<file path="config.mk">
export PLATFORM = ihp-sg13g2
export DESIGN_NAME = interp_line_feeder
export DESIGN_NICKNAME = d
export VERILOG_FILES = /design/src/rtl/interp_line_feeder.sv
export SDC_FILE = /design/constraint.sdc
export NUM_CORES = 1
export LEC_CHECK = 0
export BUFFER_PORTS_ARGS = -buffer_cell sg13g2_buf_2
export CELL_PAD_IN_SITES_DETAIL_PLACEMENT = 1
export CELL_PAD_IN_SITES_GLOBAL_PLACEMENT = 1
export CORE_AREA = 20 20 145 148
export DETAILED_ROUTE_END_ITERATION = 16
export DIE_AREA = 0 0 165 168
export PLACE_DENSITY_LB_ADDON = 0.2
export SYNTH_ARGS = -nofsm -noshare
export SYNTH_HDL_FRONTEND = slang
export SYNTH_SLANG_ARGS = --single-unit
</file>
<file path="constraint.sdc">
create_clock -name clock -period 2.8 [get_ports clock]
set_input_delay 0.84 -clock clock [delete_from_list [all_inputs] [get_ports clock]]
set_output_delay 0.84 -clock clock [all_outputs]
set_load 0.03 [all_outputs]
</file>
<file path="src/rtl/interp_line_feeder.sv">
// Streams a frame from memory as edge-replicated lines for a line interpolator.
// Optional READY_STALL_EN: when defined, ready low freezes the whole feeder.
module interp_line_feeder #(
  parameter int unsigned WIDTH  = 16,
  parameter int unsigned HEIGHT = 16,
  parameter int unsigned LEAD   = 7,
  parameter int unsigned TAIL   = 6
) (
  input  logic       clock,
  input  logic       reset_n,
  input  logic       start,
  input  logic       dir,
  input  logic       ready,
  output logic [7:0] rd_addr,
  output logic       rd_en,
  input  logic [7:0] rd_data,
  output logic [7:0] data_out,
  output logic       data_valid,
  output logic       cap_valid,
  output logic [7:0] cap_addr,
  output logic       busy,
  output logic       done
);
  localparam int unsigned AW = 8;
  localparam int unsigned CW = 16;
  localparam logic [CW-1:0] W_C    = CW'(WIDTH);
  localparam logic [CW-1:0] H_C    = CW'(HEIGHT);
  localparam logic [CW-1:0] LEAD_C = CW'(LEAD);
  localparam logic [CW-1:0] TAIL_C = CW'(TAIL);
  localparam logic [CW-1:0] ONE_C  = CW'(1);

  typedef enum logic [1:0] {IDLE, FEED, FLUSH, DONE} state_t;

  // Slot tag travelling alongside the memory read
  typedef struct packed {
    logic          valid;
    logic          cap;
    logic          last;
    logic [AW-1:0] cap_addr;
  } tag_t;

  state_t        state, state_nxt;
  logic          en;
  logic          dir_q;
  logic [CW-1:0] slot, line;
  logic [CW-1:0] n_pix, n_line, pix, cidx, addr_full, cap_full;
  logic          last_slot, last_line, is_cap;
  tag_t          tag1, tag2;
  logic          dv_q, cv_q, last_q;

`ifdef READY_STALL_EN
  assign en = ready;
`else
  logic unused_ready;
  assign unused_ready = ready;
  assign en = 1'b1;
`endif

  assign rd_en      = busy & en;
  assign data_valid = dv_q & en;
  assign cap_valid  = cv_q & en;

  // Slot -> pixel -> memory address, with edge replication at both ends
  always_comb begin
    n_pix     = dir_q ? H_C : W_C;
    n_line    = dir_q ? W_C : H_C;
    last_slot = (slot == LEAD_C + n_pix + TAIL_C - ONE_C);
    last_line = (line == n_line - ONE_C);
    if (slot < LEAD_C)              pix = '0;
    else if (slot < LEAD_C + n_pix) pix = slot - LEAD_C;
    else                            pix = n_pix - ONE_C;
    is_cap    = (slot >= LEAD_C + TAIL_C);
    cidx      = slot - (LEAD_C + TAIL_C);
    addr_full = dir_q ? (pix * W_C + line) : (line * W_C + pix);
    cap_full  = dir_q ? (cidx * W_C + line) : (line * W_C + cidx);
  end

  always_comb begin
    state_nxt = state;
    case (state)
      IDLE:    if (start) state_nxt = FEED;
      FEED:    if (en && last_slot && last_line) state_nxt = FLUSH;
      FLUSH:   if (en && last_q) state_nxt = DONE;
      DONE:    state_nxt = IDLE;
      default: state_nxt = IDLE;
    endcase
  end

  always_ff @(posedge clock or negedge reset_n) begin
    if (!reset_n) begin
      state <= IDLE;
      busy  <= 1'b0;
      done  <= 1'b0;
    end else begin
      state <= state_nxt;
      busy  <= (state_nxt == FEED) || (state_nxt == FLUSH);
      done  <= (state_nxt == DONE);
    end
  end

  always_ff @(posedge clock or negedge reset_n) begin
    if (!reset_n) begin
      slot  <= '0;
      line  <= '0;
      dir_q <= 1'b0;
    end else if (state == IDLE) begin
      slot <= '0;
      line <= '0;
      if (start) dir_q <= dir;
    end else if ((state == FEED) && en) begin
      if (last_slot) begin
        slot <= '0;
        line <= line + ONE_C;
      end else begin
        slot <= slot + ONE_C;
      end
    end
  end

  // Issue register, memory-latency stage, output register
  always_ff @(posedge clock or negedge reset_n) begin
    if (!reset_n) begin
      rd_addr  <= '0;
      tag1     <= '0;
      tag2     <= '0;
      data_out <= '0;
      cap_addr <= '0;
      dv_q     <= 1'b0;
      cv_q     <= 1'b0;
      last_q   <= 1'b0;
    end else if (en) begin
      if (state == FEED) rd_addr <= AW'(addr_full);
      tag1.valid    <= (state == FEED);
      tag1.cap      <= (state == FEED) && is_cap;
      tag1.last     <= (state == FEED) && last_slot && last_line;
      tag1.cap_addr <= AW'(cap_full);
      tag2          <= tag1;
      dv_q          <= tag2.valid;
      cv_q          <= tag2.cap;
      last_q        <= tag2.last;
      if (tag2.valid) begin
        data_out <= rd_data;
        cap_addr <= tag2.cap_addr;
      end
    end
  end
endmodule
</file>
==> results by group, run 1 <==
Global routing
  • Vias in the first global route: roughly 3600
  • GRT Residual Overflow: 0
  • First-pass GRT wire length: about 24000 um
  • Largest net degree at the start of global routing: 17
  • GRT Overall Usage: 0.07383
  • Initial antenna violation count: 0

Yosys
  • Most instantiated cells after synthesis: dfrbpq_1 (86), o21ai_1 (50), nor2_1 (40), nand2_1 (35), inv_1 (29)
  • Synth Register Bits: 86
  • Post-synthesis sequential area ratio: 0.5282
  • Most frequent cell after synthesis: dfrbpq_1
  • Synth top area cells: dfrbpq_1 (53%), o21ai_1 (5.7%), mux2_1 (5.2%), xnor2_1 (4.9%), nor2_1 (3.6%)
  • Syn avg cell area: 17.34 sq um
  • Netlist cell types: 32
  • Predominant post-synthesis flop cell: dfrbpq_1
  • Cell count after synthesis: 460
  • Post-synth top area share: 0.5282
  • Cell area after synthesis: 7976 sq um
  • Post-synth top area cell: dfrbpq_1
  • Syn_nets: roughly 470
  • Synthesis Warnings: 1

Run status
  • Status: finished, violations left
  • Failing checks: max-fanout violations

Placed design
  • Number of port buffers: 40
  • Pre-CTS WS: approximately 1.0 ns
  • Hpwl dp: approximately 11000 um
  • Routability cong.: roughly 0.48

Drt
  • Violation count after the first detailed-routing iteration: 164
  • Detail Route Antenna Nets: 0
  • DRC viols: 0
  • DRT Pass-1 Iters: 4
  • Total Routed Length: ~15000 um
  • Via count: 3404
  • Number of vias per cell: around 6.4
  • Avg WL per Cell: about 27 um

Setup path
  • Crit path to: line[14]
  • Crit path from: slot[4]
  • Crit-path max FO: 6
  • WS Path Type: reg -> reg
  • Reg2reg setup slack: between 1 and 1.5 ns
  • RR Startpoint: slot[4]
  • CP Data Required Time: 3.02 ns
  • WP data arrival: 1.98 ns
  • Crit end category: register
  • RR Endpoint: line[14]
  • Worst Reg2Reg Path Length in Cells: 8
  • Crit start category: register

STA
  • Setup Viol. Count Final: 0
  • Max-fanout violation count: 1
  • Max Fclk: approximately 0.57 GHz
  • Hold slack: roughly 0.19 ns
  • Fin crit share: 0.6307
  • RSZ-0062 raised after global routing: no
  • Setup TNS: 0 ns
  • Final WS setup: around 1.0 ns
  • Worst slew pin tran: 0.3721 ns
  • Slew Viols, Final: 0
  • Max-slew headroom at the worst pin: 0.8516
  • Min Clock Period, post-route: about 1.8 ns
  • Hold Vio Cnt, Final: 0
  • Layout Skew: 0.005085 ns

Clocking
  • Max Buffers Root-to-Sink: 2
  • Setup repair bufs after CTS: 0
  • Reg clk slew, reported paths: 0.04 ns
  • Post-CTS sizing: 0
  • Worst-Skew Late Latency: 0.33 ns
  • Clk sink count: 86
  • Clk root buf: buf_4
  • TritonCTS buffer count: 17
  • Hold Buf Count CTS: 0
  • CTS tree: built
  • H-Tree Depth: 4

Die
  • I/O Pins: 42
  • DIE WIDTH: roughly 170 um
  • Core Rows: 33
  • Floorplan Core Area: 15570 sq um
  • Num tapcells: 0
  • Die Y: approximately 170 um
  • Starting Density: 0.5124
  • Die area: 27720 sq um

Final layout
  • Final #Nets: 540
  • N_diodes: 0
  • Layout cell share with drive strength beyond 1: 0.1234
  • Area grow syn2layout: 9.986%

Job
  • Number of max-cap violations: 0

Power
  • Total power: 3.975 mW
  • IR drop worst, VDD: between 0.01 and 0.015 V
  • Power Density: 453.1 nW/um^2
  • Leak Pwr: around 420 nW

Worst hold path
  • Worst hold path type: reg -> reg
## layout make-up
class                   count  area, sq um
inverters                  29        157.9
fillers                  1011         6795
flip-flops and latches     86         4213
multi-input cells         310         3277
repair buffers             83        678.6
clock inverters            10        54.43
clock buffers              17        391.9
## critical path: stages, from the launching register on
cell and delay, ns:
dfrbpq_1 0.23, buf_1 0.14, nand3_1 0.21, nor3_1 0.30, a21oi_2 0.18, or4_1 0.32, nor3_2 0.13, xnor2_1 0.11
nor2_1 0.04
## per-stage QoR
step,utilization,instance area [sq um],std cells
floorplan,-,7976,460
global placement,0.5348,8326,508
detailed placement,0.5348,8326,508
CTS,0.5635,8773,535
global route,0.5635,8773,535
finish,0.5635,8773,535
## cells by family (layout without fill, tap and decap cells)
kind of cell	count (synthesis)	after routing	share of synthesized area
AND/OR/NAND/NOR	165	165	0.1861
AO/OA/AOI/OAI	87	87	0.1087
flip-flops	86	86	0.5282
buffers and inverters	64	139	0.06097
XOR/XNOR	35	35	0.06370
multiplexers	23	23	0.05232
## layout by cell type, fill, tap and decap left out
cell / instances
a21o_1: 7
a21oi_1: 13
a21oi_2: 1
a221oi_1: 5
a22oi_1: 11
and2_1: 11
and3_1: 3
and4_1: 3
buf_1: 41
buf_2: 42
buf_4: 1
buf_8: 16
dfrbpq_1: 86
inv_1: 39
mux2_1: 23
nand2_1: 35
nand2b_1: 5
nand3_1: 27
nand3b_1: 1
nand4_1: 6
nor2_1: 40
nor2b_1: 1
nor3_1: 12
nor3_2: 4
nor4_1: 6
nor4_2: 2
o21ai_1: 50
or2_1: 5
or3_1: 3
or4_1: 1
xnor2_1: 27
xor2_1: 8
## registers in the layout (all words and copies together), names as in the netlist
| register | flops |
|---|---|
| busy | 1 |
| cap_addr | 8 |
| cv_q | 1 |
| data_out | 8 |
| dir_q | 1 |
| done | 1 |
| dv_q | 1 |
| last_q | 1 |
| line | 16 |
| rd_addr | 8 |
| slot | 16 |
| state | 2 |
| tag1 | 11 |
| tag2 | 11 |
## report_power, final
group / switching [mW] / internal [mW]
logic: 0.638 / 0.408
registers: 0.0936 / 2.06
clock network: 0.332 / 0.441
total: 1.06 / 2.91
## layer usage
| layer | global-route usage | vias to the layer above | wire length (um) |
|---|---|---|---|
| Metal4 | 0 | 0 | 202 |
| Metal3 | 0.1096 | 37 | 6007 |
| Metal2 | 0.1940 | 1591 | 8321 |
| Metal1 | - | 1776 | - |
| Metal5 | 0 | - | 0 |
## worst min path at each step
stage | start | to | slack [ns] | cells after the start
3_5_place_dp | tag1[1] | tag2[1] | 0.18 | 0
5_1_grt | tag2[8] | last_q | 0.19 | 0
4_1_cts | tag1[1] | tag2[1] | 0.19 | 0
6_report | tag2[8] | last_q | 0.19 | 0
3_3_place_gp | tag1[7] | tag2[7] | 0.18 | 0
2_1_floorplan | tag2[9] | cv_q | 0.18 | 0
Power figures use the tool's default switching activity.
==> inputs of run 2 (changes only) <==
- CORE_AREA: 20 20 145 148 -> 20 20 158 161
- DIE_AREA: 0 0 165 168 -> 0 0 178 181
- clock period: 2.8 -> 1.4 ns (I/O delays scaled with it)
==> run 2 against run 1 <==
  * The run ends with max-fanout violations, negative setup slack unresolved
  * Sequential cell count unchanged
  * Sequential power up 100%
  * Clock skew down 0.00062 ns
  * Critical path type unchanged
  * Highest routed layer unchanged
  * Power up 110%
  * Register-to-register slack worse by 1.0 ns
==> results by group, run 2 (synthesis gave the netlist of run 1 again) <==
Placed design
  • Dpl cells: 574 (was 508)
  • Hpwl dp: 12670 um (was 10950 um)
  • Routability cong.: 0.4697 (was 0.4759)
  • Pre-CTS WS: -0.01472 ns (was 1.048 ns)
  • Number of port buffers: 40 (unchanged)

Final layout
  • Layout cell share with drive strength beyond 1: 0.1880 (was 0.1234)
  • Area grow syn2layout: 20.27% (was 9.986%)
  • Leading registers by flop count: line: 16 flops, slot: 16 flops (unchanged)
  • Non-Filler Instances: 617 (was 535)
  • N_diodes: 0 (unchanged)
  • Commonest non-fill, non-tap cell in the layout: buf_1 (was dfrbpq_1)
  • Final #Nets: 622 (was 540)
  • Filler cells: 1284 (was 1011)
  • Core Util, Final: 0.5117 (was 0.5635)
  • Commonest non-fill, non-tap cells in the layout: buf_1 (95), dfrbpq_1 (80), buf_2 (63), o21ai_1 (50), inv_1 (39) (was dfrbpq_1 (86), o21ai_1 (50), buf_2 (42), buf_1 (41), nor2_1 (40))

STA
  • Worst slew pin tran: 0.2219 ns (was 0.3721 ns)
  • Slew Viols, Final: 0 (unchanged)
  • Max-fanout violation count: 1 (unchanged)
  • Max Fclk: 0.7140 GHz (was 0.5662 GHz)
  • Final WS setup: -0.0006302 ns (was 1.034 ns)
  • Layout Skew: 0.004469 ns (was 0.005085 ns)
  • Hold Vio Cnt, Final: 0 (unchanged)
  • Setup TNS: -0.0006302 ns (was 0 ns)
  • Fin crit share: 1.000 (was 0.6307)
  • Min Clock Period, post-route: 1.401 ns (was 1.766 ns)
  • Max-slew headroom at the worst pin: 0.9115 (was 0.8516)
  • Setup Viol. Count Final: 1 (was 0)
  • RSZ-0062 raised after global routing: yes (was no)

Clocking
  • H-Tree Depth: 4 (unchanged)
  • Reg clk slew, reported paths: 0.04 ns (about the same)
  • Worst-Skew Late Latency: 0.34 ns (was 0.33 ns)
  • Max Buffers Root-to-Sink: 2 (unchanged)
  • TritonCTS buffer count: 17 (unchanged)
  • Clk root buf: buf_4 (unchanged)
  • Clk sink count: 86 (unchanged)
  • CTS tree: built (unchanged)

Setup path
  • CP most frequent cell: a221oi_1
  • CP Data Required Time: 1.60 ns (was 3.02 ns)
  • WS Path Type: reg -> reg (unchanged)
  • Slowest-stage cell, CP: a221oi_1 (was or4_1)
  • Worst Path Buf+Inv: 2 (was 1)
  • Largest delay share family, worst path: simple AND/OR/NAND/NOR gates (unchanged)
  • Crit start category: register (unchanged)
  • Worst path cell trace: buf_2 > nor3_2 > xnor2_1 > buf_1 > a221oi_1 > nor2_1 > a221oi_1 > or3_1 > nand4_1 (was buf_1 > nand3_1 > nor3_1 > a21oi_2 > or4_1 > nor3_2 > xnor2_1 > nor2_1)
  • Crit-path max FO: 3 (was 6)
  • WP data arrival: 1.60 ns (was 1.98 ns)
  • Crit end category: register (unchanged)
  • Max incr delay on CP: 0.22 ns (was 0.32 ns)

Die
  • Floorplan Core Area: 18750 sq um (was 15570 sq um)
  • Core Rows: 36 (was 33)
  • Die Y: 181 um (was 168 um)
  • DIE WIDTH: 178 um (was 165 um)
  • Num tapcells: 0 (unchanged)
  • I/O Pins: 42 (unchanged)
  • Starting Density: 0.4255 (was 0.5124)
  • Die area: 32220 sq um (was 27720 sq um)

Global routing
  • Vias in the first global route: 3758 (was 3592)
  • Largest net degree at the start of global routing: 17 (unchanged)
  • GRT Overall Usage: 0.06790 (was 0.07383)
  • Initial antenna violation count: 0 (unchanged)
  • First-pass GRT wire length: 24880 um (was 23520 um)
  • GRT Residual Overflow: 0 (unchanged)

Drt
  • Avg WL per Cell: 26.70 um (was 27.16 um)
  • Detail Route Antenna Nets: 0 (unchanged)
  • Total Routed Length: 16470 um (was 14530 um)
  • DRT Pass-1 Iters: 4 (unchanged)
  • Metal3 wire length: 6728 um (was 6007 um)
  • Wire length on Metal2: 9310 um (was 8321 um)
  • Violation count after the first detailed-routing iteration: 186 (was 164)
  • Top sig layer: Metal4 (unchanged)
  • DRC viols: 0 (unchanged)
  • Metal4 routed WL: 434 um (was 202 um)
  • Number of vias per cell: 5.985 (was 6.363)
  • Via count: 3693 (was 3404)

Power
  • Seq pwr share: 0.509 (was 0.542)
  • Pint: 6.169 mW (was 2.912 mW)
  • Total power: 8.464 mW (was 3.975 mW)
  • Leak Pwr: 564.4 nW (was 423.3 nW)
  • Clock power frac: 0.181 (was 0.195)
  • Power Density: 882.3 nW/um^2 (was 453.1 nW/um^2)
  • Switching pwr: 2.295 mW (was 1.063 mW)
  • Switching part of the total: 0.2711 (was 0.2675)
  • Comb power frac: 0.309 (was 0.263)
  • IR drop worst, VDD: 0.008847 V (was 0.01160 V)

Run status
  • Failing checks: max-fanout violations, negative setup slack (was max-fanout violations)
  • Status: finished, violations left (unchanged)

Job
  • Number of max-cap violations: 0 (unchanged)

Worst hold path
  • Worst hold path type: reg -> reg (unchanged)
## run 2: changes by cell type in the layout (fill, tap and decap cells not counted), sizes merged
cell  previous run  this run
buf            100       182
## run 2: per-stage QoR
step | area [sq um] | hold slack, ns
global route | 9593 | 0.1976
floorplan | 7976 | 0.1836
detailed placement | 8856 | 0.1848
CTS | 9344 | 0.1945
finish | 9593 | 0.1935
global placement | 8849 | 0.1843
## run 2: path summary, 6_finish.rpt
path	from	end	slack, ns	depth (start not counted)
max	slot[5]	rd_addr[7]	-0.0006	9
max in group asynchronous	reset_n	cv_q	0.61	4
min	tag1[2]	tag2[2]	0.19	0
min reg2reg	tag1[2]	tag2[2]	0.19	0
min in group asynchronous	reset_n	line[11]	0.34	1
max reg2reg	slot[5]	rd_addr[7]	-0.0006	9
## run 2: routing by layer
layer,global-route usage,up-vias
Metal5,0,-
Metal4,0,0
Metal3,0.09890,55
Metal2,0.1813,1696
Metal1,-,1942
## run 2: area by class of cell
type	instances	area [sq um]	area share
clock buffer	17	391.9	0.04085
clock inverter	10	54.43	0.005674
inverter	29	157.9	0.01646
multi-input combinational	310	3366	0.3509
sequential	86	4224	0.4403
timing repair buffer	165	1399	0.1458
## run 2: power groups by stage
stage               clock (mW)  sequential (mW)  combinational, mW
floorplan                    0             4.48               1.40
global placement             0             4.32               2.31
detailed placement           0             4.34               2.36
CTS                       1.58             4.31               2.40
global route              1.68             4.35               2.87
finish                    1.53             4.31               2.62
## run 2: repair_timing
action,4_1_cts,5_1_grt
setup buffers,2,15
resized for setup,6,33
setup endpoints to repair,14,29
hold buffers,0,0
pin swaps,4,31
